===== config.mk =====
export PLATFORM = ihp-sg13g2
export DESIGN_NAME = pwm_multi_ch
export DESIGN_NICKNAME = d
export VERILOG_FILES = /design/src/rtl/pwm_pkg.sv /design/src/rtl/pwm_prescaler.sv /design/src/rtl/pwm_multi_ch.sv
export SDC_FILE = /design/constraint.sdc
export NUM_CORES = 1
export LEC_CHECK = 0
export ABC_AREA = 1
export CELL_PAD_IN_SITES_DETAIL_PLACEMENT = 1
export CELL_PAD_IN_SITES_GLOBAL_PLACEMENT = 2
export CORE_AREA = 20 20 132 135
export DETAILED_ROUTE_END_ITERATION = 12
export DIE_AREA = 0 0 152 155
export DONT_BUFFER_PORTS = 1
export PLACE_DENSITY = 0.95
export SLEW_MARGIN = 15
export SYNTH_ARGS = -nofsm -noshare
export SYNTH_HDL_FRONTEND = slang
export SYNTH_SLANG_ARGS = --single-unit

===== constraint.sdc =====
create_clock -name clk -period 3.4 [get_ports clk]
set_input_delay 0.68 -clock clk [delete_from_list [all_inputs] [get_ports clk]]
set_output_delay 0.68 -clock clk [all_outputs]
set_load 0.01 [all_outputs]

===== src/rtl/pwm_pkg.sv =====
// Shared defaults, update-handshake state encoding and sample-to-duty conversion
// for the multi-channel PWM block.
package pwm_pkg;

  localparam int unsigned CH_DEFAULT    = 2;
  localparam int unsigned SRC_W_DEFAULT = 16;
  localparam int unsigned W_DEFAULT     = 12;
  localparam int unsigned DIV_DEFAULT   = 4;

  typedef enum logic {
    UPD_IDLE    = 1'b0,
    UPD_PENDING = 1'b1
  } upd_state_e;

  // Keep the top w bits of a src_w-bit signed sample and flip the sign bit,
  // turning two's complement into offset binary (0x8000.. -> 0, 0x0000.. -> mid).
  function automatic logic [31:0] to_offset_bin(input logic [31:0] sample,
                                                input int unsigned src_w,
                                                input int unsigned w);
    logic [31:0] duty;
    duty = sample >> (src_w - w);
    duty = duty & ((32'd1 << w) - 32'd1);
    duty = duty ^ (32'd1 << (w - 1));
    return duty;
  endfunction

endpackage


===== src/rtl/pwm_prescaler.sv =====
// Clock prescaler: counts 0..DIV-1 while enabled and flags the last count.
module pwm_prescaler
  import pwm_pkg::*;
#(
  parameter int unsigned DIV = DIV_DEFAULT
) (
  input  logic clk,
  input  logic rst,
  input  logic enable,
  output logic tick
);

  localparam int unsigned PW = (DIV > 1) ? $clog2(DIV) : 1;
  localparam logic [PW-1:0] LAST = PW'(DIV - 1);

  logic [PW-1:0] cnt_q, cnt_d;

  always_comb begin
    tick  = enable && (cnt_q == LAST);
    cnt_d = cnt_q;
    if (!enable || tick) begin
      cnt_d = '0;
    end else begin
      cnt_d = cnt_q + 1'b1;
    end
  end

  always_ff @(posedge clk or posedge rst) begin
    if (rst) begin
      cnt_q <= '0;
    end else begin
      cnt_q <= cnt_d;
    end
  end

endmodule


===== src/rtl/pwm_multi_ch.sv =====
// Multi-channel PWM with a shared prescaler/counter and shadowed duty updates
// that only take effect at a period wrap (or immediately while stopped).
module pwm_multi_ch
  import pwm_pkg::*;
#(
  parameter int unsigned CH    = CH_DEFAULT,
  parameter int unsigned SRC_W = SRC_W_DEFAULT,
  parameter int unsigned W     = W_DEFAULT,
  parameter int unsigned DIV   = DIV_DEFAULT
) (
  input  logic                  clk,
  input  logic                  rst,
  input  logic                  enable,
  input  logic [CH*SRC_W-1:0]   din,
  input  logic                  din_valid,
  output logic                  din_ready,
  output logic [CH-1:0]         pwm_out,
  output logic                  period_tick
);

  logic          tick;
  logic          wrap;
  logic          xfer;
  logic          load;
  logic [W-1:0]  cnt_q, cnt_d;
  upd_state_e    upd_q, upd_d;
  logic          period_tick_q, period_tick_d;
  logic [CH-1:0] pwm_q, pwm_d;

  pwm_prescaler #(.DIV(DIV)) u_prescaler (
    .clk    (clk),
    .rst    (rst),
    .enable (enable),
    .tick   (tick)
  );

  // A transfer can only happen while idle, so xfer and load never coincide;
  // a transfer on the wrap cycle therefore waits for the following wrap.
  always_comb begin
    wrap          = tick && (cnt_q == '1);
    xfer          = din_valid && (upd_q == UPD_IDLE);
    load          = (upd_q == UPD_PENDING) && (wrap || !enable);
    period_tick_d = wrap;

    cnt_d = cnt_q;
    if (!enable) begin
      cnt_d = '0;
    end else if (tick) begin
      cnt_d = cnt_q + 1'b1;
    end

    upd_d = upd_q;
    if (xfer) begin
      upd_d = UPD_PENDING;
    end else if (load) begin
      upd_d = UPD_IDLE;
    end
  end

  assign din_ready   = (upd_q == UPD_IDLE);
  assign pwm_out     = pwm_q;
  assign period_tick = period_tick_q;

  for (genvar g = 0; g < CH; g++) begin : g_ch
    logic [W-1:0] shadow_q, shadow_d;
    logic [W-1:0] active_q, active_d;

    always_comb begin
      shadow_d = shadow_q;
      if (xfer) begin
        shadow_d = W'(to_offset_bin(32'(din[g*SRC_W +: SRC_W]), SRC_W, W));
      end
      active_d = load ? shadow_q : active_q;
    end

    assign pwm_d[g] = enable && (cnt_q < active_q);

    always_ff @(posedge clk or posedge rst) begin
      if (rst) begin
        shadow_q <= '0;
        active_q <= '0;
      end else begin
        shadow_q <= shadow_d;
        active_q <= active_d;
      end
    end
  end

  always_ff @(posedge clk or posedge rst) begin
    if (rst) begin
      cnt_q         <= '0;
      upd_q         <= UPD_IDLE;
      period_tick_q <= 1'b0;
      pwm_q         <= '0;
    end else begin
      cnt_q         <= cnt_d;
      upd_q         <= upd_d;
      period_tick_q <= period_tick_d;
      pwm_q         <= pwm_d;
    end
  end

endmodule


==> run metrics, run 1 <==
outcome=finished with violations; violated checks=fanout limit; Pleak=0.387 µW; CP endpoint kind=flip-flop; synth top area cells=dfrbpq_1 (59%), mux2_1 (5.9%), nand2_1 (5.1%); first drt pass iteration count=4; grt total ovfl=0; Reg area=0.00323 mm²; CTS sink count=66; max-fanout violation count=1; Setup-failing EPs final=0; CP Data Required Time=3.60 ns; Core Area=0.0123 mm²; Mapped Cells=314; Pins Over Slew Limit=0; Avg WL per Cell=24.7 µm; Total GRT Usage=0.0560; worst hold path class=flip-flop to flip-flop; Via density=5.89; Post-Syn Nets=350; pin count of the biggest net entering global routing=17; hold path depth=2; Slew HR=0.900; vias in the first global route=2221; fin crit period=2.14 ns; CP Launch Type=flip-flop; CP arrival=2.34 ns; FILL cells=821; Cell Area, Synth=0.00550 mm²; Worst-Skew Late Latency=0.34 ns; clock root buffer=buf_4; RSZ-0062 raised after global routing=no; n_diodes=0; Slew @ Worst Pin=0.251 ns; Num CTS Buffers=17; Layout Utilization=0.489; crit-path max FO=8; sequential area share after synthesis=0.588; final wirelength=8830 µm; area of the multi-input gates=0.00189 mm²; Power Density=352 mW/mm²; effective utilization at floorplan=0.449; max-cap viol count=0; Rows=29; period utilization=0.629; Die Wd=152 µm; port buffer count=0; Synth top area share=0.588; antenna-violating nets left=0; initial antenna violation count=0; via count=2104; CTS max path bufs=2; Die Area=0.0236 mm²; hold_buf cts=0; area grow syn2layout=8.91%; Post-route DRC=0; Worst Path Class, Setup=flip-flop to flip-flop; reg2reg path depth=13; post-synth cell types=21; post-route clock skew=0.00605 ns; CTS tree=done; final hold vios=0; dpl hpwl=6520 µm; final-stage net count=381; Vert. Die Dim=155 µm; CTS HTree Levels=4; setup TNS=0 ns; placed cell area=0.00552 mm²; Clock transition at path regs=0.03 ns; first-pass GRT wire length=14500 µm; Max Clk Rate=468 MHz; io pins=40; share of cells above drive strength 1=0.132; routability-driven placement congestion ratio=0.506; Setup Buffers After CTS=0; cell taking the most area after synthesis=dfrbpq_1; syn_area_per_cell=17.5 µm²; Max VDD drop=0.00493 V; Post-Place Worst Slack=1.30 ns; post-synthesis register bit count=66; Post-CTS Resized=0; Synth warnings=1; Finished Cell Area=0.00599 mm²; # Taps=0; PnR worst setup slack=1.26 ns; DR iter-0 viols=83
[final cells by class]
class / instances / area share
clock buffer: 17 / 0.0654
clock inverter: 14 / 0.0127
inverter: 46 / 0.0424
multi-input combinational: 194 / 0.316
sequential: 66 / 0.540
timing repair buffer: 20 / 0.0242
[per-layer routing]
| metal | GRT usage | vias up | routed length, µm |
|---|---|---|---|
| Metal5 | 0 | - | 0 |
| Metal4 | 0 | 0 | 42 |
| Metal3 | 0.0860 | 18 | 3790 |
| Metal2 | 0.146 | 940 | 5000 |
| Metal1 | - | 1146 | - |
[Yosys cell counts, drive strengths merged]
master and instances:
nand2 63, nor3 14, a221oi 1, a22oi 9, nor2 38, o21ai 30, mux2 18, nand4 1
buf 8, nand3b 3, a21oi 10, inv 46, nor4 5, dfrbpq 66, nor2b 2
[metrics by stage]
stage	hold WS (ns)	cells	power, µW
4_1_cts	0.292	357	2120
5_1_grt	0.305	357	2200
2_1_floorplan	0.258	314	1470
6_report	0.289	357	2110
3_3_place_gp	0.273	326	1510
3_5_place_dp	0.277	326	1520
[placed cells by master (no fill, tap or decap), drive strengths merged]
cell type | netlist | routed
a21oi | 10 | 10
a221oi | 1 | 1
buf | 8 | 37
inv | 46 | 60
nor2b | 2 | 2
mux2 | 18 | 18
nor4 | 5 | 5
nor2 | 38 | 38
o21ai | 30 | 30
nand2 | 63 | 63
dfrbpq | 66 | 66
a22oi | 9 | 9
nand4 | 1 | 1
nand3b | 3 | 3
nor3 | 14 | 14
[critical path, stage by stage, from the launching register on]
cell      delay, ns
dfrbpq_1       0.23
inv_2          0.06
nor3_2         0.14
nand2_2        0.08
nor2_2         0.10
nand2_2        0.08
nor2_2         0.11
nand4_1        0.25
a21oi_2        0.21
buf_1          0.19
buf_1          0.19
buf_1          0.22
nand2_2        0.08
o21ai_1        0.05
[flip-flops by register name, summed over array words and instances (netlist names)]
register,flops
u_prescaler.cnt_q,2
pwm_out,2
period_tick,1
g_ch.shadow_q,24
upd_q,1
cnt_q,12
g_ch.active_q,24
[logic make-up (layout without fill, tap and decap cells)]
group / Yosys count / count (layout) / share of synthesized area
AOI/OAI and AO/OA: 50 / 50 / 0.0873
muxes: 18 / 18 / 0.0594
and+or+nand+nor: 126 / 126 / 0.197
DFF: 66 / 66 / 0.588
buffers and inverters: 54 / 97 / 0.0686
[where the power goes]
part / switching, µW / internal, µW
clock network: 222 / 367
registers: 57.0 / 1250
logic: 124 / 91.9
[path summary, 6_finish.rpt]
path / from / end / slack (ns)
max in group asynchronous: rst / cnt_q[11]$_DFFE_PP0P_ / 2.04
min in group asynchronous: rst / g_ch[1].shadow_q[7]$_DFFE_PP0P_ / 0.57
max reg2reg: cnt_q[1]$_DFFE_PP0P_ / g_ch[1].active_q[2]$_DFFE_PP0P_ / 1.26
max: cnt_q[1]$_DFFE_PP0P_ / g_ch[1].active_q[2]$_DFFE_PP0P_ / 1.26
min reg2reg: g_ch[1].shadow_q[7]$_DFFE_PP0P_ / g_ch[1].active_q[7]$_DFFE_PP0P_ / 0.29
min: g_ch[1].shadow_q[7]$_DFFE_PP0P_ / g_ch[1].active_q[7]$_DFFE_PP0P_ / 0.29
(Power assumes the default switching activity.)
==> run 2, diff against run 1 <==
--- a/config.mk
+++ b/config.mk
@@ -8,11 +8,11 @@
 export ABC_AREA = 1
 export CELL_PAD_IN_SITES_DETAIL_PLACEMENT = 1
 export CELL_PAD_IN_SITES_GLOBAL_PLACEMENT = 2
-export CORE_AREA = 20 20 132 135
+export CORE_AREA = 20 20 136 139
 export DETAILED_ROUTE_END_ITERATION = 12
-export DIE_AREA = 0 0 152 155
+export DIE_AREA = 0 0 156 159
 export DONT_BUFFER_PORTS = 1
-export PLACE_DENSITY = 0.95
+export PLACE_DENSITY = 0.91
 export SLEW_MARGIN = 15
 export SYNTH_ARGS = -nofsm -noshare
 export SYNTH_HDL_FRONTEND = slang
==> constraint.sdc (replaced) <==
create_clock -name clk -period 2.1 [get_ports clk]
set_input_delay 0.42 -clock clk [delete_from_list [all_inputs] [get_ports clk]]
set_output_delay 0.42 -clock clk [all_outputs]
set_load 0.01 [all_outputs]
==> run 2 against run 1 <==
The flow still finishes with violations (fanout limit). Register-to-register slack worse by 0.87 ns. Clock skew about the same. First-iteration DRC count is 30% lower. Largest cell class unchanged.
==> run metrics, run 2 (synthesis gave the netlist of run 1 again) <==
Rows=30 (was 29); Worst-Skew Late Latency=0.33 ns (was 0.34 ns); Comb power frac=0.102 (about the same); fin crit period=1.71 ns (was 2.14 ns); grt total ovfl=0 (unchanged); period utilization=0.814 (was 0.629); setup TNS=0 ns (unchanged); CP Launch Type=flip-flop (unchanged); Worst R2R End=g_ch[1].active_q[9]$_DFFE_PP0P_ (was g_ch[1].active_q[2]$_DFFE_PP0P_); reg2reg path depth=12 (was 13); PnR worst setup slack=0.390 ns (was 1.26 ns); DR iter-0 viols=58 (was 83); hold_buf cts=0 (unchanged); placed cell area=0.00555 mm² (was 0.00552 mm²); worst hold path class=input port to flip-flop (was flip-flop to flip-flop); slowest CP cell=dfrbpq_1 (was nand4_1); CP arrival=1.91 ns (was 2.34 ns); Avg WL per Cell=23.1 µm (was 24.7 µm); dpl hpwl=6520 µm (about the same); Max Clk Rate=585 MHz (was 468 MHz); Die Wd=156 µm (was 152 µm); top flop regs=g_ch.active_q x24, g_ch.shadow_q x24, cnt_q x12 (unchanged); CTS HTree Levels=4 (unchanged); CP endpoint kind=flip-flop (unchanged); area of the multi-input gates=0.00189 mm² (unchanged); Slew HR=0.911 (was 0.900); cells along the critical path=inv_2, nor3_2, nand2_2, nor2_2, nand2_2, nor2_2, nand4_1, a21oi_2, buf_4, buf_1, nand2_2, o21ai_1 (was inv_2, nor3_2, nand2_2, nor2_2, nand2_2, nor2_2, nand4_1, a21oi_2, buf_1, buf_1, buf_1, nand2_2, o21ai_1); Clk pwr share=0.280 (about the same); clock root buffer=buf_4 (unchanged); Post-Place Worst Slack=0.387 ns (was 1.30 ns); CTS max path bufs=2 (unchanged); Core Area=0.0131 mm² (was 0.0123 mm²); antenna-violating nets left=0 (unchanged); Total GRT Usage=0.0501 (was 0.0560); Max VDD drop=0.00381 V (was 0.00493 V); Pins Over Slew Limit=0 (unchanged); violated checks=fanout limit (unchanged); share of cells above drive strength 1=0.133 (was 0.132); max-cap viol count=0 (unchanged); Placed Instances=329 (was 326); r2r setup slk=0.39 ns (was 1.26 ns); outcome=finished with violations (unchanged); Post-route DRC=0 (unchanged); area grow syn2layout=9.43% (was 8.91%); FILL cells=902 (was 821); crit-path max FO=8 (unchanged); final wirelength=8310 µm (was 8830 µm); routability-driven placement congestion ratio=0.500 (was 0.506); first-pass GRT wire length=13800 µm (was 14500 µm); effective utilization at floorplan=0.419 (was 0.449); P_int=2760 µW (was 1700 µW); via count=2115 (was 2104); Setup-failing EPs final=0 (unchanged); most frequent cells in the layout=dfrbpq_1 (66), inv_1 (58), nand2_1 (39), nor2_1 (36), o21ai_1 (30) (unchanged); Crit path top cell by count=nand2_2; first drt pass iteration count=4 (unchanged); Pleak=0.437 µW (was 0.387 µW); Clock transition at path regs=0.03 ns (about the same); CP Data Required Time=2.30 ns (was 3.60 ns); Vert. Die Dim=159 µm (was 155 µm); Worst Path Class, Setup=flip-flop to flip-flop (unchanged); Num CTS Buffers=17 (unchanged); total power=3400 µW (was 2110 µW); Via density=5.88 (was 5.89); post-route clock skew=0.00648 ns (was 0.00605 ns); # Taps=0 (unchanged); hold path start=din[15] (was g_ch[1].shadow_q[7]$_DFFE_PP0P_); Slew @ Worst Pin=0.222 ns (was 0.251 ns); port buffer count=0 (unchanged); Post-CTS Resized=0 (unchanged); Setup Buffers After CTS=0 (unchanged); non-filler cells, final=360 (was 357); n_diodes=0 (unchanged); max-fanout violation count=1 (unchanged); WHS Endpoint=g_ch[0].shadow_q[11]$_DFFE_PP0P_ (was g_ch[1].active_q[7]$_DFFE_PP0P_); CP bufs+invs=3 (was 4); io pins=40 (unchanged); Seq pwr share=0.618 (about the same); pin count of the biggest net entering global routing=17 (unchanged); Finished Cell Area=0.00602 mm² (was 0.00599 mm²); Sw Ratio=0.189 (was 0.191); CTS tree=done (unchanged); final-stage net count=384 (was 381); CTS sink count=66 (unchanged); commonest non-fill, non-tap cell in the layout=dfrbpq_1 (unchanged); Die Area=0.0248 mm² (was 0.0236 mm²); FF-to-FF Start=cnt_q[0]$_DFFE_PP0P_ (was cnt_q[1]$_DFFE_PP0P_); Power Density=566 mW/mm² (was 352 mW/mm²); RSZ-0062 raised after global routing=no (unchanged); cell family with the largest share of critical-path delay=simple AND/OR/NAND/NOR gates (unchanged); initial antenna violation count=0 (unchanged); net switching power=644 µW (was 403 µW); Slowest Stage Delay on Critical Path=0.24 ns (was 0.25 ns); hold path depth=1 (was 2); final hold vios=0 (unchanged); Reg area=0.00323 mm² (unchanged); vias in the first global route=2262 (was 2221)
## run 2: cell count changes in the layout (fill, tap and decap cells not counted), sizes merged
cell | before | now
buf | 37 | 40
## run 2: worst max path at each step
stage / from / endpoint / slack [ns] / cells past startpoint
2_1_floorplan: rst / cnt_q[0]$_DFFE_PP0P_ / 0.32 / 1
3_3_place_gp: cnt_q[1]$_DFFE_PP0P_ / g_ch[1].active_q[9]$_DFFE_PP0P_ / 0.44 / 12
3_5_place_dp: cnt_q[1]$_DFFE_PP0P_ / g_ch[1].active_q[9]$_DFFE_PP0P_ / 0.39 / 12
4_1_cts: cnt_q[1]$_DFFE_PP0P_ / g_ch[1].active_q[9]$_DFFE_PP0P_ / 0.37 / 12
5_1_grt: cnt_q[1]$_DFFE_PP0P_ / g_ch[1].active_q[9]$_DFFE_PP0P_ / 0.17 / 12
6_report: cnt_q[0]$_DFFE_PP0P_ / g_ch[1].active_q[9]$_DFFE_PP0P_ / 0.39 / 12
## run 2: per-stage QoR
| stage | hold WS [ns] | util |
|---|---|---|
| after global routing | 0.129 | 0.459 |
| after detailed placement | 0.286 | 0.423 |
| after global placement | 0.273 | 0.423 |
| final | 0.166 | 0.459 |
| after CTS | 0.154 | 0.459 |
| after floorplan | 0.258 | - |
## run 2: final cells by class
| cell class | count | share of cell area |
|---|---|---|
| Clock buffer | 17 | 0.0651 |
| Clock inverter | 14 | 0.0127 |
| Inverter | 46 | 0.0422 |
| Multi-Input combinational cell | 194 | 0.314 |
| Sequential cell | 66 | 0.537 |
| Timing Repair Buffer | 23 | 0.0289 |
## run 2: layer usage
layer	global-route usage	wire length, µm	vias to the layer above
Metal2	0.119	4400	952
Metal1	-	-	1153
Metal4	0	53	0
Metal3	0.0850	3860	10
Metal5	0	0	-
## run 2: power groups by stage
stage / Combinational (µW) / Clock, µW / Sequential [µW]
after global placement: 329 / 0 / 2120
after CTS: 351 / 968 / 2110
after floorplan: 283 / 0 / 2100
after detailed placement: 346 / 0 / 2120
final: 346 / 954 / 2100
after global routing: 402 / 1030 / 2120
